This run uses the IHP SG13G2 PDK with a modified .lib file. The gates' delay, capacitance and power values were changed, so the results differ from those of the original IHP SG13G2. The other PDK files (.lef, .gds, wire RC) are unchanged.

[src/rtl/lcd_pkg.sv]
// lcd_pkg: shared definitions for the HD44780 line writer.
//   lcd_state_t  - sequencer states of lcd_line_writer
//   tx_phase_t   - per-byte phases of lcd_byte_tx
//   LCD_CMD_*    - HD44780 command bytes used by the init sequence and row addressing
//   init_cmd()   - init command for a given init step (0..3)
//   printable()  - maps bytes outside 0x20..0x7E to a space
//   char_at()    - extracts character idx (0 = leftmost, in the MSBs) from a 128-bit row
package lcd_pkg;

    typedef enum logic [2:0] {
        ST_PWR_WAIT,
        ST_INIT,
        ST_IDLE,
        ST_ADDR1,
        ST_ROW1,
        ST_ADDR2,
        ST_ROW2
    } lcd_state_t;

    typedef enum logic [1:0] {
        TX_IDLE,
        TX_SETUP,
        TX_PULSE,
        TX_WAIT
    } tx_phase_t;

    localparam logic [7:0] LCD_CMD_FUNC_SET   = 8'h38;  // 8-bit bus, 2 lines, 5x8 font
    localparam logic [7:0] LCD_CMD_DISP_ON    = 8'h0C;  // display on, cursor off, blink off
    localparam logic [7:0] LCD_CMD_CLEAR      = 8'h01;  // clear display (slow command)
    localparam logic [7:0] LCD_CMD_ENTRY      = 8'h06;  // increment address, no shift
    localparam logic [7:0] LCD_CMD_DDRAM_ROW1 = 8'h80;  // DDRAM address 0x00
    localparam logic [7:0] LCD_CMD_DDRAM_ROW2 = 8'hC0;  // DDRAM address 0x40

    localparam int ROW_CHARS = 16;

    function automatic logic [7:0] init_cmd(input logic [1:0] step);
        logic [7:0] cmd;
        case (step)
            2'd0:    cmd = LCD_CMD_FUNC_SET;
            2'd1:    cmd = LCD_CMD_DISP_ON;
            2'd2:    cmd = LCD_CMD_CLEAR;
            default: cmd = LCD_CMD_ENTRY;
        endcase
        return cmd;
    endfunction

    function automatic logic [7:0] printable(input logic [7:0] c);
        logic [7:0] r;
        if ((c < 8'h20) || (c > 8'h7E)) begin
            r = 8'h20;
        end else begin
            r = c;
        end
        return r;
    endfunction

    function automatic logic [7:0] char_at(input logic [127:0] line, input logic [3:0] idx);
        logic [6:0] msb;
        msb = 7'd127 - {idx, 3'b000};
        return line[msb -: 8];
    endfunction

endpackage

[src/rtl/lcd_byte_tx.sv]
// lcd_byte_tx: sends one byte to the HD44780 bus and waits out its execution time.
//   clk, rst     - clock, synchronous active-high reset
//   start        - 1-cycle request, accepted only while idle
//   rs, data     - register select and byte to send, captured on start
//   wait_cycles  - post-strobe wait length in clocks, captured on start (must be >= 1)
//   done         - 1-cycle pulse once the wait has elapsed
//   lcd_en       - enable strobe
//   lcd_rs       - registered register select, held until the next byte
//   lcd_data     - registered data bus, held until the next byte
//
// Timeline per byte: one setup cycle with lcd_en low, E_PULSE_CYCLES cycles
// with lcd_en high, then wait_cycles cycles with lcd_en low, then done.
// lcd_rs/lcd_data only change on start, which is only accepted after the
// previous wait, so the bus is stable around the whole strobe.
module lcd_byte_tx
    import lcd_pkg::*;
#(
    parameter int E_PULSE_CYCLES = 12,
    parameter int WAIT_W         = 20
) (
    input  logic              clk,
    input  logic              rst,
    input  logic              start,
    input  logic              rs,
    input  logic [7:0]        data,
    input  logic [WAIT_W-1:0] wait_cycles,
    output logic              done,
    output logic              lcd_en,
    output logic              lcd_rs,
    output logic [7:0]        lcd_data
);

    localparam logic [WAIT_W-1:0] E_LAST = WAIT_W'(E_PULSE_CYCLES - 1);
    localparam logic [WAIT_W-1:0] ONE    = WAIT_W'(1);

    tx_phase_t         phase;
    logic [WAIT_W-1:0] cnt;
    logic [WAIT_W-1:0] wait_len;

    always_ff @(posedge clk) begin
        if (rst) begin
            phase    <= TX_IDLE;
            cnt      <= '0;
            wait_len <= '0;
            done     <= 1'b0;
            lcd_en   <= 1'b0;
            lcd_rs   <= 1'b0;
            lcd_data <= 8'h00;
        end else begin
            done <= 1'b0;
            case (phase)
                TX_IDLE: begin
                    if (start) begin
                        lcd_data <= data;
                        lcd_rs   <= rs;
                        wait_len <= wait_cycles;
                        cnt      <= '0;
                        phase    <= TX_SETUP;
                    end
                end
                TX_SETUP: begin
                    // Bus has been driven for one full cycle; raise the strobe.
                    lcd_en <= 1'b1;
                    cnt    <= '0;
                    phase  <= TX_PULSE;
                end
                TX_PULSE: begin
                    if (cnt == E_LAST) begin
                        lcd_en <= 1'b0;
                        cnt    <= '0;
                        phase  <= TX_WAIT;
                    end else begin
                        cnt <= cnt + ONE;
                    end
                end
                TX_WAIT: begin
                    if (cnt == (wait_len - ONE)) begin
                        done  <= 1'b1;
                        cnt   <= '0;
                        phase <= TX_IDLE;
                    end else begin
                        cnt <= cnt + ONE;
                    end
                end
                default: begin
                    phase <= TX_IDLE;
                end
            endcase
        end
    end

endmodule

[src/rtl/lcd_line_writer.sv]
// lcd_line_writer: HD44780 8-bit init plus full 16x2 redraw on request.
//   clk, rst     - 50 MHz clock, synchronous active-high reset
//   line1_text   - top row, char i at [127-8i -: 8]
//   line2_text   - bottom row, same packing
//   update_req   - 1-cycle pulse: text changed, redraw
//   init_done    - high after the init sequence, until rst
//   busy         - high during init and while a frame is being written
//   frame_done   - 1-cycle pulse when a 34-byte frame has completed
//   lcd_data, lcd_rs, lcd_rw, lcd_en, lcd_on, lcd_blon - DE2 character-LCD pins
//
// Sequence: PWR_WAIT -> INIT(38,0C,01,06) -> IDLE -> ADDR1(80) -> ROW1(16)
// -> ADDR2(C0) -> ROW2(16) -> IDLE. Rows are taken from shadow registers
// captured when a frame starts, so mid-frame input changes never tear the
// display. Requests arriving while busy collapse into one pending frame.
module lcd_line_writer
    import lcd_pkg::*;
#(
    parameter int POWERUP_CYCLES    = 750_000,
    parameter int E_PULSE_CYCLES    = 12,
    parameter int CHAR_WAIT_CYCLES  = 2_500,
    parameter int CLEAR_WAIT_CYCLES = 100_000
) (
    input  logic         clk,
    input  logic         rst,
    input  logic [127:0] line1_text,
    input  logic [127:0] line2_text,
    input  logic         update_req,
    output logic         init_done,
    output logic         busy,
    output logic         frame_done,
    output logic [7:0]   lcd_data,
    output logic         lcd_rs,
    output logic         lcd_rw,
    output logic         lcd_en,
    output logic         lcd_on,
    output logic         lcd_blon
);

    localparam int MAX_WAIT = (POWERUP_CYCLES > CLEAR_WAIT_CYCLES) ? POWERUP_CYCLES
                                                                    : CLEAR_WAIT_CYCLES;
    localparam int WAIT_W   = $clog2(MAX_WAIT + 1);

    localparam logic [WAIT_W-1:0] PWR_LAST   = WAIT_W'(POWERUP_CYCLES - 1);
    localparam logic [WAIT_W-1:0] CHAR_WAIT  = WAIT_W'(CHAR_WAIT_CYCLES);
    localparam logic [WAIT_W-1:0] CLEAR_WAIT = WAIT_W'(CLEAR_WAIT_CYCLES);
    localparam logic [WAIT_W-1:0] ONE        = WAIT_W'(1);
    localparam logic [4:0]        LAST_CHAR  = 5'(ROW_CHARS - 1);

    lcd_state_t        state;
    logic [WAIT_W-1:0] pwr_cnt;
    logic [1:0]        init_idx;
    logic [4:0]        char_idx;
    logic [127:0]      shadow1;
    logic [127:0]      shadow2;
    logic              pending;
    logic              tx_active;   // byte issued to lcd_byte_tx, waiting for done

    logic              tx_start;
    logic              tx_rs;
    logic [7:0]        tx_data;
    logic [WAIT_W-1:0] tx_wait;
    logic              tx_done;

    // Write-only panel, permanently powered with backlight on.
    assign lcd_rw   = 1'b0;
    assign lcd_on   = 1'b1;
    assign lcd_blon = 1'b1;

    // Byte selection for the current sequencer state.
    always_comb begin
        tx_rs    = 1'b0;
        tx_data  = 8'h00;
        tx_wait  = CHAR_WAIT;
        tx_start = 1'b0;
        case (state)
            ST_INIT: begin
                tx_data = init_cmd(init_idx);
                if (tx_data == LCD_CMD_CLEAR) begin
                    tx_wait = CLEAR_WAIT;
                end
            end
            ST_ADDR1: tx_data = LCD_CMD_DDRAM_ROW1;
            ST_ROW1: begin
                tx_rs   = 1'b1;
                tx_data = printable(char_at(shadow1, char_idx[3:0]));
            end
            ST_ADDR2: tx_data = LCD_CMD_DDRAM_ROW2;
            ST_ROW2: begin
                tx_rs   = 1'b1;
                tx_data = printable(char_at(shadow2, char_idx[3:0]));
            end
            default: begin
                tx_data = 8'h00;
            end
        endcase
        // Every byte-sending state issues exactly one start, then waits for done.
        if ((state != ST_PWR_WAIT) && (state != ST_IDLE) && !tx_active) begin
            tx_start = 1'b1;
        end
    end

    always_ff @(posedge clk) begin
        if (rst) begin
            state      <= ST_PWR_WAIT;
            pwr_cnt    <= '0;
            init_idx   <= 2'd0;
            char_idx   <= 5'd0;
            shadow1    <= '0;
            shadow2    <= '0;
            pending    <= 1'b1;     // first frame after init is always drawn
            tx_active  <= 1'b0;
            init_done  <= 1'b0;
            busy       <= 1'b1;
            frame_done <= 1'b0;
        end else begin
            frame_done <= 1'b0;
            if (update_req) begin
                pending <= 1'b1;
            end
            if (tx_start) begin
                tx_active <= 1'b1;
            end
            case (state)
                ST_PWR_WAIT: begin
                    if (pwr_cnt == PWR_LAST) begin
                        pwr_cnt  <= '0;
                        init_idx <= 2'd0;
                        state    <= ST_INIT;
                    end else begin
                        pwr_cnt <= pwr_cnt + ONE;
                    end
                end
                ST_INIT: begin
                    if (tx_done) begin
                        tx_active <= 1'b0;
                        if (init_idx == 2'd3) begin
                            init_done <= 1'b1;
                            busy      <= pending | update_req;
                            state     <= ST_IDLE;
                        end else begin
                            init_idx <= init_idx + 2'd1;
                        end
                    end
                end
                ST_IDLE: begin
                    if (pending) begin
                        // The snapshot taken here already contains whatever a
                        // same-cycle update_req announced, so pending clears.
                        shadow1  <= line1_text;
                        shadow2  <= line2_text;
                        pending  <= 1'b0;
                        char_idx <= 5'd0;
                        busy     <= 1'b1;
                        state    <= ST_ADDR1;
                    end else begin
                        busy <= update_req;
                    end
                end
                ST_ADDR1: begin
                    if (tx_done) begin
                        tx_active <= 1'b0;
                        char_idx  <= 5'd0;
                        state     <= ST_ROW1;
                    end
                end
                ST_ROW1: begin
                    if (tx_done) begin
                        tx_active <= 1'b0;
                        if (char_idx == LAST_CHAR) begin
                            char_idx <= 5'd0;
                            state    <= ST_ADDR2;
                        end else begin
                            char_idx <= char_idx + 5'd1;
                        end
                    end
                end
                ST_ADDR2: begin
                    if (tx_done) begin
                        tx_active <= 1'b0;
                        char_idx  <= 5'd0;
                        state     <= ST_ROW2;
                    end
                end
                ST_ROW2: begin
                    if (tx_done) begin
                        tx_active <= 1'b0;
                        if (char_idx == LAST_CHAR) begin
                            char_idx   <= 5'd0;
                            frame_done <= 1'b1;
                            busy       <= pending | update_req;
                            state      <= ST_IDLE;
                        end else begin
                            char_idx <= char_idx + 5'd1;
                        end
                    end
                end
                default: begin
                    state <= ST_PWR_WAIT;
                end
            endcase
        end
    end

    lcd_byte_tx #(
        .E_PULSE_CYCLES (E_PULSE_CYCLES),
        .WAIT_W         (WAIT_W)
    ) u_byte_tx (
        .clk         (clk),
        .rst         (rst),
        .start       (tx_start),
        .rs          (tx_rs),
        .data        (tx_data),
        .wait_cycles (tx_wait),
        .done        (tx_done),
        .lcd_en      (lcd_en),
        .lcd_rs      (lcd_rs),
        .lcd_data    (lcd_data)
    );

endmodule
[config.mk]
export PLATFORM = ihp-sg13g2
export DESIGN_NAME = lcd_line_writer
export DESIGN_NICKNAME = d
export VERILOG_FILES = /design/src/rtl/lcd_pkg.sv /design/src/rtl/lcd_byte_tx.sv /design/src/rtl/lcd_line_writer.sv
export SDC_FILE = /design/constraint.sdc
export NUM_CORES = 1
export LEC_CHECK = 0
export ABC_CLOCK_PERIOD_IN_PS = 1800
export BUFFER_PORTS_ARGS = -buffer_cell sg13g2_buf_2
export CAP_MARGIN = 0
export CORE_MARGIN = 22
export CORE_UTILIZATION = 35
export DETAILED_ROUTE_END_ITERATION = 10
export GPL_ROUTABILITY_DRIVEN = 0
export GPL_TIMING_DRIVEN = 0
export HOLD_SLACK_MARGIN = 0.05
export LIB_FILES = /design/modified/sg13g2_stdcell_typ_1p20V_25C.lib
export REMOVE_ABC_BUFFERS = 1
export SLEW_MARGIN = 30
export SYNTH_ARGS = -nofsm -noshare
export SYNTH_HDL_FRONTEND = slang
export SYNTH_SLANG_ARGS = --single-unit
[constraint.sdc]
create_clock -name clk -period 1.8 [get_ports clk]
set_clock_uncertainty 0.15 [all_clocks]
set_input_delay 0.09 -clock clk [delete_from_list [all_inputs] [get_ports clk]]
set_output_delay 0.09 -clock clk [all_outputs]
set_load 0.02 [all_outputs]
[ihp-sg13g2_excerpts/config.mk]
# Excerpt of ihp-sg13g2/config.mk
# A value set with ?= is a default, which the design's own settings replace.
export DONT_USE_CELLS += \
sg13g2_lgcp_1 \
sg13g2_sighold \
sg13g2_slgcp_1 \
sg13g2_dfrbp_2
export CORE_MARGIN ?= 17.5
export PLACE_DENSITY ?= 0.65
export MIN_ROUTING_LAYER    ?= Metal2
export MAX_ROUTING_LAYER    ?= Metal5
[ihp-sg13g2_excerpts/tech.lef]
# Excerpt of ihp-sg13g2/lef/sg13g2_tech.lef
LAYER Metal2
  TYPE ROUTING ;
  DIRECTION VERTICAL ;
  PITCH 0.48 ;
  WIDTH 0.20 ;
END Metal2
LAYER Metal3
  TYPE ROUTING ;
  DIRECTION HORIZONTAL ;
  PITCH 0.42 ;
  WIDTH 0.20 ;
END Metal3
LAYER Metal4
  TYPE ROUTING ;
  DIRECTION VERTICAL ;
  PITCH 0.48 ;
  WIDTH 0.20 ;
END Metal4
LAYER Metal5
  TYPE ROUTING ;
  DIRECTION HORIZONTAL ;
  PITCH 0.42 ;
  WIDTH 0.20 ;
END Metal5
# Excerpt of ihp-sg13g2/lef/sg13g2_stdcell.lef
SITE CoreSite
  CLASS CORE ;
  SIZE 0.48 BY 3.78 ;
END CoreSite
[ihp-sg13g2_excerpts/setRC.tcl]
# Excerpt of ihp-sg13g2/setRC.tcl
# kohm/um and pF/um, for estimates until the routed wires are extracted.
set_layer_rc -layer Metal2 -resistance 2.53519E-03 -capacitance 1.69121E-04
set_layer_rc -layer Metal3 -resistance 1.54329E-03 -capacitance 1.82832E-04
set_layer_rc -layer Metal4 -resistance 6.31424E-04 -capacitance 1.66454E-04
set_layer_rc -layer Metal5 -resistance 6.84051E-04 -capacitance 8.57431E-05
set_wire_rc -signal -resistance 2.07259E-03 -capacitance 1.73072E-04
set_wire_rc -clock -resistance 2.48603E-03 -capacitance 1.44812E-04
[ihp-sg13g2_excerpts/modified/cells.lib]
/* modified .lib (not the original values) */
/* Excerpt of the modified library that the flow read. It holds, for a selection of cell families,
   the type with the most instances after synthesis of run 1. Some cells of the worst setup path
   after layout of run 1 are included. Delay tables are given for some arcs of that path, cut to the
   rows and columns near its slews and loads. Of an arc's conditions, only those that set its delay
   on the path are kept. The other tables are samples, cut to their first index points. Everything
   else is left out. */
/* /design/modified/sg13g2_stdcell_typ_1p20V_25C.lib (modified) */
library (sg13g2_stdcell_typ_1p20V_25C) {
  delay_model : table_lookup;
  capacitive_load_unit (1,pf);
  leakage_power_unit : "1pW";
  time_unit : "1ns";
  voltage_unit : "1V";
  nom_voltage : 1.2;
  power_lut_template (POWER_7x7ds1) {
    variable_1 : input_transition_time;
    variable_2 : total_output_net_capacitance;
  }
  lu_table_template (TIMING_DELAY_7x7ds1) {
    variable_1 : input_net_transition;
    variable_2 : total_output_net_capacitance;
  }
  power_lut_template (passive_POWER_7x1ds1) {
    variable_1 : input_transition_time;
  }
  cell (sg13g2_a21oi_1) {
    area : 9.072;
    cell_leakage_power : 96.1607;
    pin (Y) {
      direction : "output";
      function : "!((A1*A2)+B1)";
      internal_power () {
        related_pin : "B1";
        rise_power (POWER_7x7ds1) {
          index_1 ("0.0186, 0.0966, 0.174");
          index_2 ("0.001, 0.0234");
          values ( \
            "0.00200635, 0.00240666", \
            "0.00195317, 0.00218401", \
            "0.00209094, 0.00211552" \
          );
        }
      }
    }
    pin (A1) {
      direction : "input";
      capacitance : 0.00319476;
    }
    pin (A2) {
      direction : "input";
      capacitance : 0.00323246;
    }
    pin (B1) {
      direction : "input";
      capacitance : 0.00305099;
    }
  }
  cell (sg13g2_a221oi_1) {
    area : 14.5152;
    pin (Y) {
      direction : "output";
      function : "!((A1*A2)+(B1*B2)+C1)";
      timing () {
        related_pin : "C1";
        timing_sense : negative_unate;
        timing_type : combinational;
        when : "(!A1 * !A2 * B1 * !B2)";
        cell_rise (TIMING_DELAY_7x7ds1) {
          index_1 ("0.174, 0.3294, 0.6408");
          index_2 ("0.001, 0.0234, 0.039");
          values ( \
            "0.111478, 0.298092, 0.41457", \
            "0.139942, 0.360822, 0.482937", \
            "0.179401, 0.4606, 0.602924" \
          );
        }
      }
    }
    pin (A1) {
      direction : "input";
      capacitance : 0.00314454;
    }
    pin (A2) {
      direction : "input";
      capacitance : 0.00318262;
    }
    pin (B1) {
      direction : "input";
      capacitance : 0.0031;
    }
    pin (B2) {
      direction : "input";
      capacitance : 0.00320183;
    }
    pin (C1) {
      direction : "input";
      capacitance : 0.00302725;
    }
  }
  cell (sg13g2_and2_1) {
    area : 9.072;
    cell_leakage_power : 83.9421;
    pin (X) {
      direction : "output";
      function : "(A*B)";
      timing () {
        related_pin : "A";
        timing_sense : positive_unate;
        timing_type : combinational;
        cell_rise (TIMING_DELAY_7x7ds1) {
          index_1 ("0.0186, 0.0966, 0.174");
          index_2 ("0.001, 0.0234");
          values ( \
            "0.0497231, 0.101311", \
            "0.0738654, 0.126184", \
            "0.0897082, 0.142646" \
          );
        }
      }
    }
    pin (A) {
      direction : "input";
      capacitance : 0.00310192;
    }
    pin (B) {
      direction : "input";
      capacitance : 0.00309407;
    }
  }
  cell (sg13g2_buf_1) {
    area : 7.2576;
    cell_leakage_power : 54.0553;
    pin (X) {
      direction : "output";
      function : "A";
    }
    pin (A) {
      direction : "input";
      capacitance : 0.00230866;
    }
  }
  cell (sg13g2_buf_16) {
    area : 45.36;
    pin (X) {
      direction : "output";
      function : "A";
      timing () {
        related_pin : "A";
        timing_sense : positive_unate;
        timing_type : combinational;
        cell_fall (TIMING_DELAY_7x7ds1) {
          index_1 ("0.0186, 0.0966, 0.174, 0.3294, 0.6408");
          index_2 ("0.001, 0.3744");
          values ( \
            "0.0883721, 0.181384", \
            "0.14022, 0.235043", \
            "0.174644, 0.272327", \
            "0.224437, 0.328896", \
            "0.29258, 0.409935" \
          );
        }
      }
    }
    pin (A) {
      direction : "input";
      capacitance : 0.0173909;
    }
  }
  cell (sg13g2_dfrbpq_1) {
    area : 48.9888;
    cell_leakage_power : 393.097;
    pin (Q) {
      direction : "output";
      function : "IQ";
    }
    pin (CLK) {
      direction : "input";
      capacitance : 0.0026312;
      internal_power () {
        rise_power (passive_POWER_7x1ds1) {
          index_1 ("0.0186, 0.0966, 0.174");
          values ( \
            "0.0117096, 0.0113001, 0.0113281" \
          );
        }
      }
    }
    pin (D) {
      direction : "input";
      capacitance : 0.00134864;
    }
    pin (RESET_B) {
      direction : "input";
      capacitance : 0.00483233;
    }
    ff (IQ,IQN) {
      clear : "RESET_B'";
      clocked_on : "CLK";
      next_state : "D";
    }
  }
  cell (sg13g2_dfrbpq_2) {
    area : 50.8032;
    pin (Q) {
      direction : "output";
      function : "IQ";
      timing () {
        related_pin : "CLK";
        timing_sense : non_unate;
        timing_type : rising_edge;
        cell_fall (TIMING_DELAY_7x7ds1) {
          index_1 ("0.0186, 0.0966, 0.174");
          index_2 ("0.078, 0.1296");
          values ( \
            "0.35935, 0.437381", \
            "0.410409, 0.488358", \
            "0.444836, 0.522883" \
          );
        }
      }
    }
    pin (CLK) {
      direction : "input";
      capacitance : 0.00264011;
    }
    pin (D) {
      direction : "input";
      capacitance : 0.00135212;
    }
    pin (RESET_B) {
      direction : "input";
      capacitance : 0.00487418;
    }
    ff (IQ,IQN) {
      clear : "RESET_B'";
      clocked_on : "CLK";
      next_state : "D";
    }
  }
  cell (sg13g2_inv_1) {
    area : 5.4432;
    cell_leakage_power : 42.2121;
    pin (Y) {
      direction : "output";
      function : "!(A)";
      timing () {
        related_pin : "A";
        timing_sense : negative_unate;
        timing_type : combinational;
        cell_rise (TIMING_DELAY_7x7ds1) {
          index_1 ("0.0186, 0.0966");
          index_2 ("0.001, 0.0234");
          values ( \
            "0.01748, 0.0721624", \
            "0.0338584, 0.108272" \
          );
        }
      }
    }
    pin (A) {
      direction : "input";
      capacitance : 0.0040431;
    }
  }
  cell (sg13g2_mux4_1) {
    area : 38.1024;
    cell_leakage_power : 223.188;
    pin (X) {
      direction : "output";
      function : "(A0*(!S0*!S1))+(A1*(S0*!S1))+(A2*(!S0*S1))+(A3*(S0*S1))";
      timing () {
        related_pin : "S0";
        timing_sense : negative_unate;
        timing_type : combinational;
        when : "(A2 * !A3 * S1)";
        cell_rise (TIMING_DELAY_7x7ds1) {
          index_1 ("0.0186, 0.0966");
          index_2 ("0.001, 0.0234");
          values ( \
            "0.138865, 0.202558", \
            "0.168333, 0.232283" \
          );
        }
      }
    }
    pin (A0) {
      direction : "input";
      capacitance : 0.0026711;
    }
    pin (A1) {
      direction : "input";
      capacitance : 0.00264935;
    }
    pin (A2) {
      direction : "input";
      capacitance : 0.00266981;
    }
    pin (A3) {
      direction : "input";
      capacitance : 0.0027291;
    }
    pin (S0) {
      direction : "input";
      capacitance : 0.00791883;
    }
    pin (S1) {
      direction : "input";
      capacitance : 0.00481733;
    }
  }
  cell (sg13g2_nand2_1) {
    area : 7.2576;
    cell_leakage_power : 45.4975;
    pin (Y) {
      direction : "output";
      function : "!(A*B)";
      internal_power () {
        related_pin : "B";
        rise_power (POWER_7x7ds1) {
          index_1 ("0.0186, 0.0966");
          index_2 ("0.001, 0.0234");
          values ( \
            "0.00186061, 0.00200133", \
            "0.0017151, 0.00187149" \
          );
        }
      }
    }
    pin (A) {
      direction : "input";
      capacitance : 0.00369399;
    }
    pin (B) {
      direction : "input";
      capacitance : 0.00381199;
    }
  }
  cell (sg13g2_nand4_1) {
    area : 10.8864;
    pin (Y) {
      direction : "output";
      function : "!(A*B*C*D)";
      timing () {
        related_pin : "A";
        timing_sense : negative_unate;
        timing_type : combinational;
        cell_fall (TIMING_DELAY_7x7ds1) {
          index_1 ("0.174, 0.3294, 0.6408");
          index_2 ("0.001, 0.0234");
          values ( \
            "0.0966178, 0.287608", \
            "0.121662, 0.344683", \
            "0.158354, 0.435448" \
          );
        }
      }
    }
    pin (A) {
      direction : "input";
      capacitance : 0.00367492;
    }
    pin (B) {
      direction : "input";
      capacitance : 0.00385324;
    }
    pin (C) {
      direction : "input";
      capacitance : 0.00387721;
    }
    pin (D) {
      direction : "input";
      capacitance : 0.00383916;
    }
  }
  cell (sg13g2_nor2_1) {
    area : 7.2576;
    cell_leakage_power : 42.291;
    pin (Y) {
      direction : "output";
      function : "!(A+B)";
    }
    pin (A) {
      direction : "input";
      capacitance : 0.0040137;
    }
    pin (B) {
      direction : "input";
      capacitance : 0.00385316;
    }
  }
  cell (sg13g2_nor2_2) {
    area : 10.8864;
    pin (Y) {
      direction : "output";
      function : "!(A+B)";
      timing () {
        related_pin : "A";
        timing_sense : negative_unate;
        timing_type : combinational;
        cell_fall (TIMING_DELAY_7x7ds1) {
          index_1 ("0.174, 0.3294");
          index_2 ("0.0234, 0.039, 0.0648");
          values ( \
            "0.099424, 0.122079, 0.153524", \
            "0.133247, 0.163291, 0.204317" \
          );
        }
      }
    }
    pin (A) {
      direction : "input";
      capacitance : 0.00766038;
    }
    pin (B) {
      direction : "input";
      capacitance : 0.0073977;
    }
  }
  cell (sg13g2_o21ai_1) {
    area : 9.072;
    cell_leakage_power : 102.578;
    pin (Y) {
      direction : "output";
      function : "!((A1+A2)*B1)";
      timing () {
        related_pin : "A1";
        timing_sense : negative_unate;
        timing_type : combinational;
        cell_rise (TIMING_DELAY_7x7ds1) {
          index_1 ("0.0186, 0.0966, 0.174");
          index_2 ("0.001, 0.0234, 0.039");
          values ( \
            "0.0541416, 0.181138, 0.268097", \
            "0.0772321, 0.207386, 0.294574", \
            "0.092246, 0.22985, 0.317357" \
          );
        }
      }
    }
    pin (A1) {
      direction : "input";
      capacitance : 0.0043493;
    }
    pin (A2) {
      direction : "input";
      capacitance : 0.00430937;
    }
    pin (B1) {
      direction : "input";
      capacitance : 0.00414042;
    }
  }
  cell (sg13g2_or2_1) {
    area : 9.072;
    cell_leakage_power : 70.0859;
    pin (X) {
      direction : "output";
      function : "(A+B)";
      timing () {
        related_pin : "A";
        timing_sense : positive_unate;
        timing_type : combinational;
        cell_rise (TIMING_DELAY_7x7ds1) {
          index_1 ("0.0186, 0.0966, 0.174");
          index_2 ("0.001, 0.0234, 0.039");
          values ( \
            "0.0411477, 0.0893089, 0.121015", \
            "0.0682772, 0.11682, 0.148565", \
            "0.0857728, 0.134951, 0.166666" \
          );
        }
      }
    }
    pin (A) {
      direction : "input";
      capacitance : 0.00298719;
    }
    pin (B) {
      direction : "input";
      capacitance : 0.00277952;
    }
  }
  cell (sg13g2_tiehi) {
    area : 7.2576;
    cell_leakage_power : 22.0651;
    pin (L_HI) {
      direction : "output";
      function : "1";
    }
  }
  cell (sg13g2_xnor2_1) {
    area : 14.5152;
    cell_leakage_power : 85.6975;
    pin (Y) {
      direction : "output";
      function : "!(A^B)";
      timing () {
        related_pin : "A";
        timing_sense : non_unate;
        timing_type : combinational;
        cell_rise (TIMING_DELAY_7x7ds1) {
          index_1 ("0.0186, 0.0966");
          index_2 ("0.001, 0.0234, 0.039");
          values ( \
            "0.0582038, 0.199464, 0.295691", \
            "0.0876734, 0.233884, 0.330501" \
          );
        }
      }
    }
    pin (A) {
      direction : "input";
      capacitance : 0.00573423;
    }
    pin (B) {
      direction : "input";
      capacitance : 0.00519008;
    }
  }
}
The following results are with the modified .lib, not the original.
### Cells and area after synthesis of run 1, for the excerpt's cell types

Instances and area
* nand2_1: number 559, total area 4057.0 um2
* dfrbpq_1: number 327, total area 16019.3 um2
* a21oi_1: number 294, total area 2667.2 um2
* buf_1: number 85, total area 616.9 um2
* nor2_1: number 76, total area 551.6 um2
* mux4_1: number 61, total area 2324.2 um2
* o21ai_1: number 35, total area 317.5 um2
* xnor2_1: number 19, total area 275.8 um2
* inv_1: number 18, total area 98.0 um2
* nand4_1: number 15, total area 163.3 um2
* and2_1: number 10, total area 90.7 um2
* or2_1: number 8, total area 72.6 um2
* buf_16: number 7, total area 317.5 um2
* a221oi_1: number 6, total area 87.1 um2
* nor2_2: number 4, total area 43.5 um2
* tiehi: number 1, total area 7.3 um2
* types not in the excerpt (25): number 271, total area 3352.1 um2
* total: number 1796, total area 31061.6 um2

### Slew, load and delay along the final worst setup path of run 1

Loads are pin plus wire capacitance. Wire resistance can move a delay away from a plain table lookup.

* kind: register to register
* launch clock arrival: 0.4189 ns

Arc by arc
* dfrbpq_2: timing arc CLK to Q, edges rise to fall, input wire delay 0.0000 ns, slew at the input 0.0365 ns, output load 0.0819 pF, arc delay 0.3759 ns, output arrival 0.7948 ns
* buf_16: timing arc A to X, edges fall to fall, input wire delay 0.0023 ns, slew at the input 0.1810 ns, output load 0.0317 pF, arc delay 0.1848 ns, output arrival 0.9819 ns
* buf_16: timing arc A to X, edges fall to fall, input wire delay 0.0009 ns, slew at the input 0.0398 ns, output load 0.0711 pF, arc delay 0.1194 ns, output arrival 1.1022 ns
* buf_16: timing arc A to X, edges fall to fall, input wire delay 0.0018 ns, slew at the input 0.0406 ns, output load 0.0690 pF, arc delay 0.1192 ns, output arrival 1.2232 ns
* mux4_1: timing arc S0 to X, edges fall to rise, input wire delay 0.0009 ns, slew at the input 0.0401 ns, output load 0.0047 pF, arc delay 0.1574 ns, output arrival 1.3815 ns
* nor2b_1: timing arc A to Y, edges rise to fall, input wire delay 0.0000 ns, slew at the input 0.0321 ns, output load 0.0083 pF, arc delay 0.0363 ns, output arrival 1.4179 ns
* nor4_2: timing arc C to Y, edges fall to rise, input wire delay 0.0001 ns, slew at the input 0.0334 ns, output load 0.0264 pF, arc delay 0.2062 ns, output arrival 1.6241 ns
* nand4_1: timing arc A to Y, edges rise to fall, input wire delay 0.0011 ns, slew at the input 0.2248 ns, output load 0.0187 pF, arc delay 0.2634 ns, output arrival 1.8886 ns
* a221oi_1: timing arc C1 to Y, edges fall to rise, input wire delay 0.0006 ns, slew at the input 0.2420 ns, output load 0.0109 pF, arc delay 0.2129 ns, output arrival 2.1021 ns
* nor2_2: timing arc A to Y, edges rise to fall, input wire delay 0.0001 ns, slew at the input 0.2065 ns, output load 0.0442 pF, arc delay 0.1369 ns, output arrival 2.2392 ns
* a22oi_1: timing arc A1 to Y, edges fall to rise, input wire delay 0.0010 ns, slew at the input 0.0946 ns, output load 0.0057 pF, arc delay 0.1123 ns, output arrival 2.3526 ns
* a21oi_1: timing arc A1 to Y, edges rise to fall, input wire delay 0.0001 ns, slew at the input 0.1228 ns, output load 0.0038 pF, arc delay 0.0907 ns, output arrival 2.4433 ns

* arrival time: 2.4434 ns
* required time: 1.8955 ns
* slack: -0.5478 ns

The following results are with the modified .lib, not the original.
==> results of run 1 <==
## critical path, stage by stage (launching register included)
cell and delay (ns):
dfrbpq_2 0.38, buf_16 0.18, buf_16 0.12, buf_16 0.12
mux4_1 0.16, nor2b_1 0.04, nor4_2 0.21, nand4_1 0.26
a221oi_1 0.21, nor2_2 0.14, a22oi_1 0.11, a21oi_1 0.09
## metal layers
layer	part of all wire, %	routed length, um	global-route usage [%]
Metal5	0.0091	8	0
Metal4	5.7	5060	0.653
Metal3	40	34900	13.6
Metal2	55	48400	25.0
## repair_timing
| action | CTS | global route |
|---|---|---|
| gates resized for setup | 417 | 199 |
| setup buffers | 46 | 51 |
| endpoints found under the hold margin | 258 | 0 |
| hold buffers | 257 | 0 |
| pin swaps | 47 | 71 |
| setup endpoints to repair | 294 | 266 |
## per-stage QoR
stage	setup TNS, ns	util (%)
2_1_floorplan	-1186.51	-
3_3_place_gp	-2071.72	38.5
3_5_place_dp	-317.67	40.0
4_1_cts	-11.76	51.1
5_1_grt	-10.59	52.9
6_report	-4.66	52.9
## registers in the layout (all words and copies together), names as in the netlist, 2 cells and up
name and count:
char_idx 5, init_idx 2, pwr_cnt 20, shadow1 128, shadow2 128, state 3
u_byte_tx.cnt 20, u_byte_tx.lcd_data 8, u_byte_tx.phase 2, u_byte_tx.wait_len 3
## how the worst min path moves through the flow
| stage | slack (ns) | from | cells past startpoint | end |
|---|---|---|---|---|
| global route | 0.09 | rst | 3 | u_byte_tx.cnt[14]$_SDFFE_PP0P_ |
| floorplan | 0.004 | rst | 1 | char_idx[0]$_SDFFE_PP0P_ |
| CTS | 0.07 | rst | 3 | u_byte_tx.cnt[14]$_SDFFE_PP0P_ |
| finish | 0.07 | rst | 3 | u_byte_tx.cnt[14]$_SDFFE_PP0P_ |
| detailed placement | 0.16 | line1_text[125] | 3 | shadow1[125]$_SDFFE_PP0P_ |
| global placement | 0.15 | line2_text[126] | 3 | shadow2[126]$_SDFFE_PP0P_ |
## where the power goes
group / internal, uW / switching [uW]
sequential: 10700 / 115
clock: 6520 / 2320
combinational: 1380 / 999
## logic make-up (layout without fill, tap and decap cells)
| logic type | Yosys count | in the layout | share of synthesized area (%) |
|---|---|---|---|
| xor gates and xnor gates | 37 | 37 | 1.73 |
| other | 2 | 330 | 0.0467 |
| DFF | 327 | 327 | 51.6 |
| and+or+nand+nor | 785 | 785 | 19.8 |
| buffers and inverters | 198 | 861 | 7.28 |
| muxes | 77 | 77 | 8.42 |
| AOI/OAI and AO/OA | 370 | 370 | 11.2 |
## cell type report
type	count	area [um^2]	area share (%)
clock buffers	58	2590	5.59
multi-input cells	1269	13600	29.3
flip-flops and latches	327	16000	34.6
inverters	21	120	0.258
repair buffers	782	11700	25.1
tie cells	330	2400	5.16
## cells in the mapped netlist, types with 4 or more instances
| library cell | count | share of area (%) |
|---|---|---|
| a21o_1 | 9 | 0.37 |
| a21oi_1 | 294 | 8.6 |
| a221oi_1 | 6 | 0.28 |
| a22oi_1 | 25 | 0.87 |
| and2_1 | 10 | 0.29 |
| and3_1 | 4 | 0.16 |
| buf_1 | 85 | 2.0 |
| buf_16 | 7 | 1.0 |
| buf_2 | 45 | 1.3 |
| buf_4 | 16 | 0.75 |
| buf_8 | 24 | 1.8 |
| dfrbpq_1 | 327 | 52 |
| inv_1 | 18 | 0.32 |
| mux2_1 | 16 | 0.93 |
| mux4_1 | 61 | 7.5 |
| nand2_1 | 559 | 13 |
| nand2b_1 | 15 | 0.44 |
| nand3_1 | 27 | 0.79 |
| nand4_1 | 15 | 0.53 |
| nor2_1 | 76 | 1.8 |
| nor2_2 | 4 | 0.14 |
| nor2b_1 | 16 | 0.47 |
| nor3_1 | 22 | 0.64 |
| nor4_1 | 12 | 0.42 |
| o21ai_1 | 35 | 1.0 |
| or2_1 | 8 | 0.23 |
| xnor2_1 | 19 | 0.89 |
| xor2_1 | 18 | 0.84 |
==> impl_metrics.yaml, run 1 <==
logic_synthesis:
  synthCells: 1796
  synth_warnings: 1
  ys_seq_elements: 327
  synthesis.area_um2: 31100
  post_synth_num_cell_types: 41
  syn_area_per_cell_um2: 17.3
  yosysSeqAreaShare_pct: 51.6
  ys.flop_type: "dfrbpq_1"
grt:
  grt_pass1_wl_um: 128000
  grt_pass1_vias: 16500
  grt_max_degree: 9
  antenna_found_initial: 0
  track_usage_pct: 9.52
  grt_overflow: 0
worst_setup_path:
  critPathCapture: "u_byte_tx.lcd_data[1]$_SDFFE_PP0P_"
  path_max_fanout: 8
  crit_required_ns: 1.90
  critPathLaunchType: "flip-flop"
  crit_type: "reg2reg"
  reg2regPathDepth: 11
  r2r_start: "char_idx[0]$_SDFFE_PP0P_"
  r2r_slack_ns: -0.55
  cp.arrival_ns: 2.44
  r2r-end: "u_byte_tx.lcd_data[1]$_SDFFE_PP0P_"
  cp-end-kind: "flip-flop"
  worstSetupStartpoint: "char_idx[0]$_SDFFE_PP0P_"
clocking:
  clock_latency_ns: 0.42
  clockRootBuffer: "buf_16"
  htree_levels: 3
  numClockSinks: 327
  clock_path_buffers: 3
  clkTransAtPathRegs_ns: 0.04
  cts_tree: "built"
  cts_buffers: 50
floorplanning:
  die_h_um: 342
  io_pins: 275
  die_w_um: 342
  start_util_pct: 35.4
  die-area_um2: 117000
  core.rowCount: 78
  core_um2: 87700
  tap_cells: 0
timing:
  setup_viol: 50
  maxSlewViolCount: 0
  drv_fanout: 0
  hold_ws_ns: 0.0673
  rsz0062_at_grt: "true"
  slew_headroom_pct: 84.3
  period_minus_slack_ns: 2.35
  max_freq_mhz: 426
  fin_ws_ns: -0.548
  finalCritPeriodShare_pct: 130
  hold_violations: 0
  worst_pin_slew_ns: 0.394
route:
  wl_um: 88400
  firstDrtPassIters: 5
  antenna_left: 0
  drc: 0
  avgViaCountPerCell: 5.78
  num_vias: 16100
  wl_per_cell_um: 31.7
  drtIter0Drc: 996
run_status:
  status: "complete, but fails checks"
  violations: "setup timing"
placed_design:
  io_buffers: 271
  post_dp_cell_area_um2: 35100
  dp_slack_ns: -2.19
  dp_hpwl_um: 61300
  placed_cells: 2401
finish:
  finish.instance_area_um2: 46400
  fillers: 4584
  syn_to_final_growth_pct: 49.4
  nets: 3040
  fin_cells: 2787
  antennaDiodeCount: 0
  drive_above_1_share_pct: 24.9
  layout_commonest_cell: "nand2_1"
  layout_common_cells: "472 x nand2_1, 329 x tiehi, 316 x dfrbpq_1, 298 x buf_2, 257 x dlygate4sd3_1"
power:
  ir_drop_uv: 32800
  finalPower_uw: 22100
  leakagePower_uw: 1.28
  power.density_nw_per_um2: 475
min_path:
  hold_class: "in2reg"
run:
  max_cap_violations: 0
Power figures use the tool's default switching activity.
==> run 2, diff against run 1 <==
- CORE_UTILIZATION: 35 -> 40
The following results are with the modified .lib, not the original.
==> impl_metrics.yaml, run 2 (synthesized netlist as in run 1, its figures left out) <==
run_status:
  status: "complete, but fails checks"
  violations: "setup timing"
clocking:
  cts_buffers: 50
  numClockSinks: 327
  clockRootBuffer: "buf_16"
  clock_path_buffers: 3
  cts_tree: "built"
  htree_levels: 3
  clock_latency_ns: 0.42
  clkTransAtPathRegs_ns: 0.04
grt:
  grt_overflow: 0
  grt_max_degree: 9
  grt_pass1_wl_um: 120000
  grt_pass1_vias: 16000
  track_usage_pct: 10.0
  antenna_found_initial: 0
finish:
  utilization_pct: 57.5
  finish.instance_area_um2: 44200
  fillers: 3883
  top_regs: "shadow1: 128 flops, shadow2: 128 flops"
  fin_cells: 2763
  syn_to_final_growth_pct: 42.3
  layout_commonest_cell: "nand2_1"
  antennaDiodeCount: 0
  layout_common_cells: "556 x nand2_1, 329 x tiehi, 316 x dfrbpq_1, 296 x buf_2, 289 x a21oi_1"
  nets: 3016
  drive_above_1_share_pct: 18.8
timing:
  drv_fanout: 0
  finalCritPeriodShare_pct: 119
  max_freq_mhz: 468
  slew_headroom_pct: 86.9
  period_minus_slack_ns: 2.14
  rsz0062_at_grt: "true"
  worst_pin_slew_ns: 0.329
  setup_viol: 181
  maxSlewViolCount: 0
  hold_ws_ns: 0.123
  fin_ws_ns: -0.337
  hold_violations: 0
worst_setup_path:
  crit_chain: "buf_8, buf_16, nand2b_2, o21ai_1, a21oi_2, buf_2, o21ai_1, a221oi_1, nor2_2, nor4_1, nor2_1"
  cp-end-kind: "flip-flop"
  crit_required_ns: 1.91
  max_stage_delay_ns: 0.34
  cp_top_family: "compound AO/OA/AOI/OAI gates"
  path_max_fanout: 8
  crit_buf_inv: 3
  cp.arrival_ns: 2.25
  crit_type: "reg2reg"
  worst_path_most_repeated_cell: "o21ai_1"
  worst_path_max_delay_cell: "dfrbpq_2"
  critPathLaunchType: "flip-flop"
floorplanning:
  start_util_pct: 40.4
  core_um2: 76800
  die_h_um: 323
  core.rowCount: 73
  io_pins: 275
  die_w_um: 323
  die-area_um2: 104000
  tap_cells: 0
route:
  metal4WireLength_um: 3980
  drc: 0
  firstDrtPassIters: 5
  avgViaCountPerCell: 5.70
  num_vias: 15800
  drtIter0Drc: 1053
  routed-wl-metal3_um: 32100
  antenna_left: 0
  wl_metal2_um: 43900
  wl_um: 80000
  wl_per_cell_um: 29.0
placed_design:
  post_dp_cell_area_um2: 35100
  io_buffers: 271
  placed_cells: 2405
  dp_hpwl_um: 58500
power:
  ir_drop_uv: 19500
  leakagePower_uw: 1.04
  power.density_nw_per_um2: 491
run:
  max_cap_violations: 0
min_path:
  hold_class: "in2reg"
-- run 2: stage by stage --
| stage | setup WS [ns] | setup TNS, ns | total power, uW |
|---|---|---|---|
| after global routing | -0.444 | -44.74 | 22200 |
| final | -0.337 | -23.02 | 21700 |
| after floorplan | -4.52 | -1186.51 | 11600 |
| after global placement | -7.49 | -2040.08 | 12200 |
| after detailed placement | -2.09 | -280.86 | 12300 |
| after CTS | -0.451 | -18.25 | 21700 |
-- run 2: what timing repair did --
item                                   CTS  global route
hold buffers                           258             0
setup buffers                           28            23
setup endpoints to repair              298           271
gates resized for setup                319            43
pin swaps                               26            18
endpoints found under the hold margin  260             0
-- run 2: layout make-up --
class | instances | area [um^2] | area share (%)
inverters | 21 | 122 | 0.275
repair buffers | 758 | 10200 | 23.0
clock buffers | 58 | 2590 | 5.87
tie cells | 330 | 2400 | 5.42
multi-input cells | 1269 | 12900 | 29.1
flip-flops and latches | 327 | 16000 | 36.3
-- run 2: where the power goes --
part           switching (uW)  total [uW]  internal (uW)
registers                 117       10800          10700
logic                     896        2080           1180
clock network            2270        8790           6520
-- run 2: path summary, 6_finish.rpt --
kind              slack, ns                startpoint  cells past startpoint                            endpoint
setup / recovery      -0.34  char_idx[2]$_SDFFE_PP0P_                     11  u_byte_tx.lcd_data[6]$_SDFFE_PP0P_
hold / removal         0.12                       rst                      3            shadow1[74]$_SDFFE_PP0P_
setup reg to reg      -0.34  char_idx[2]$_SDFFE_PP0P_                     11  u_byte_tx.lcd_data[6]$_SDFFE_PP0P_
hold reg to reg        0.22    init_done$_SDFFE_PP0P_                      2              init_done$_SDFFE_PP0P_
-- run 2: tightest hold or removal path, stage by stage --
cell and delay, ns:
buf_2 0.22, buf_2 0.28, a21oi_1 0.06
-- run 2: routing by layer --
metal	GRT usage, %	share of wire [%]
Metal3	14.3	40
Metal5	0	0.0037
Metal2	26.5	55
Metal4	0.642	5.0
==> run 3, diff against run 2 <==
- GPL_ROUTABILITY_DRIVEN: 0 -> default
- SETUP_SLACK_MARGIN: default -> 0.02
- TNS_END_PERCENT: default -> 20
The following results are with the modified .lib, not the original.
==> impl_metrics.yaml, run 3 (synthesized netlist as in run 1, its figures left out) <==
worst_setup_path:
  critPathLaunchType: "flip-flop"
  crit_chain: "buf_8, buf_16, mux4_1, nor3_2, nor4_2, nand4_1, a221oi_1, nor2_2, nor4_1, nor2_1"
  worst_path_max_delay_cell: "dfrbpq_2"
  crit_required_ns: 1.91
  cp-end-kind: "flip-flop"
  path_max_fanout: 6
  cp.arrival_ns: 2.39
  crit_type: "reg2reg"
  max_stage_delay_ns: 0.39
run:
  max_cap_violations: 0
finish:
  nets: 2999
  drive_above_1_share_pct: 18.9
  antennaDiodeCount: 0
  layout_commonest_cell: "nand2_1"
  multi_input_area_um2: 12900
  top_regs: "shadow1: 128 flops, shadow2: 128 flops"
  syn_to_final_growth_pct: 41.2
  utilization_pct: 57.1
  seq_area_um2: 16000
  fillers: 3922
  layout_common_cells: "557 x nand2_1, 329 x tiehi, 313 x dfrbpq_1, 301 x buf_2, 289 x a21oi_1"
timing:
  drv_fanout: 0
  rsz0062_at_grt: "true"
  maxSlewViolCount: 0
  period_minus_slack_ns: 2.28
  finalCritPeriodShare_pct: 127
  fin_ws_ns: -0.481
  slew_headroom_pct: 84.4
  hold_violations: 0
  setup_tns_ns: -16.94
  max_freq_mhz: 438
  setup_viol: 138
  worst_pin_slew_ns: 0.392
grt:
  grt_pass1_vias: 15900
  antenna_found_initial: 0
  grt_pass1_wl_um: 119000
  grt_overflow: 0
  track_usage_pct: 9.98
  grt_max_degree: 9
placed_design:
  dp_hpwl_um: 58500
  place.gp.congestion: 0.553
  io_buffers: 271
floorplanning:
  start_util_pct: 40.4
  io_pins: 275
  die_h_um: 323
  tap_cells: 0
  die_w_um: 323
  core_um2: 76800
  die-area_um2: 104000
  core.rowCount: 73
clocking:
  clkTransAtPathRegs_ns: 0.04
  clock_latency_ns: 0.42
  numClockSinks: 327
  clock_path_buffers: 3
  clockRootBuffer: "buf_16"
  cts_buffers: 50
  cts_tree: "built"
  htree_levels: 3
power:
  leakagePower_uw: 1.04
  ir_drop_uv: 19500
  power.density_nw_per_um2: 495
route:
  antenna_left: 0
  wl_um: 80400
  drc: 0
  firstDrtPassIters: 5
  drtIter0Drc: 975
  wl_per_cell_um: 29.3
  num_vias: 15600
  avgViaCountPerCell: 5.67
min_path:
  hold_class: "in2reg"
run_status:
  status: "complete, but fails checks"
  violations: "setup timing"
run 3: cell types whose count changed in the layout (fill, tap and decap cells not counted), sizes merged:
cell,delta
buf,-17
run 3: cell type report:
class                      count  share of cell area, %
timing repair buffer         741                   22.4
sequential                   327                   36.6
tie                          330                   5.46
multi-input combinational   1269                   29.4
inverter                      21                  0.273
clock buffer                  58                   5.91
run 3: repair_timing:
action                                 in CTS  in global routing
setup endpoints to repair                 299                285
setup buffers                              23                  9
hold buffers                              258                  0
gates resized for setup                   275                 74
endpoints found under the hold margin     260                  0
pin swaps                                  22                 15
run 3: worst max-delay path: cells and delay by family (launching register included):
kind | cells | cell delay (ns)
AND/OR/NAND/NOR | 6 | 0.88
flip-flops | 1 | 0.39
buffers and inverters | 2 | 0.36
AO/OA/AOI/OAI | 1 | 0.22
multiplexers | 1 | 0.13
run 3: power breakdown:
group | switching [uW] | internal (uW)
registers | 117 | 10700
clock network | 2280 | 6520
logic | 898 | 1190
total | 3300 | 18400
run 3: layer usage:
layer | vias up | track usage [%] | wire, um | share of wire (%)
Metal2 | 7178 | 26.5 | 44400 | 55
Metal5 | - | 0 | 8 | 0.0099
Metal3 | 439 | 14.2 | 32100 | 40
Metal1 | 7954 | - | - | -
Metal4 | 2 | 0.625 | 3970 | 4.9
run 3: worst paths after layout:
| check | start | to | slack [ns] | cells past startpoint |
|---|---|---|---|---|
| setup / recovery | char_idx[0]$_SDFFE_PP0P_ | u_byte_tx.lcd_data[6]$_SDFFE_PP0P_ | -0.48 | 10 |
| hold / removal | rst | shadow1[74]$_SDFFE_PP0P_ | 0.1 | 3 |
| setup reg to reg | char_idx[0]$_SDFFE_PP0P_ | u_byte_tx.lcd_data[6]$_SDFFE_PP0P_ | -0.48 | 10 |
| hold reg to reg | init_done$_SDFFE_PP0P_ | init_done$_SDFFE_PP0P_ | 0.22 | 2 |
run 3: per-stage QoR:
| stage | area [um^2] | hold slack [ns] | setup slack, ns | instances | total power [uW] |
|---|---|---|---|---|---|
| detailed placement | 35100 | 0.155 | -2.09 | 2405 | 12300 |
| finish | 43900 | 0.0967 | -0.481 | 2746 | 21700 |
| global route | 43900 | 0.107 | -0.547 | 2746 | 22200 |
| floorplan | 31300 | 0.00439 | -4.52 | 1947 | 11600 |
| global placement | 33800 | 0.152 | -7.49 | 2218 | 12200 |
| CTS | 43400 | 0.136 | -0.451 | 2738 | 21600 |
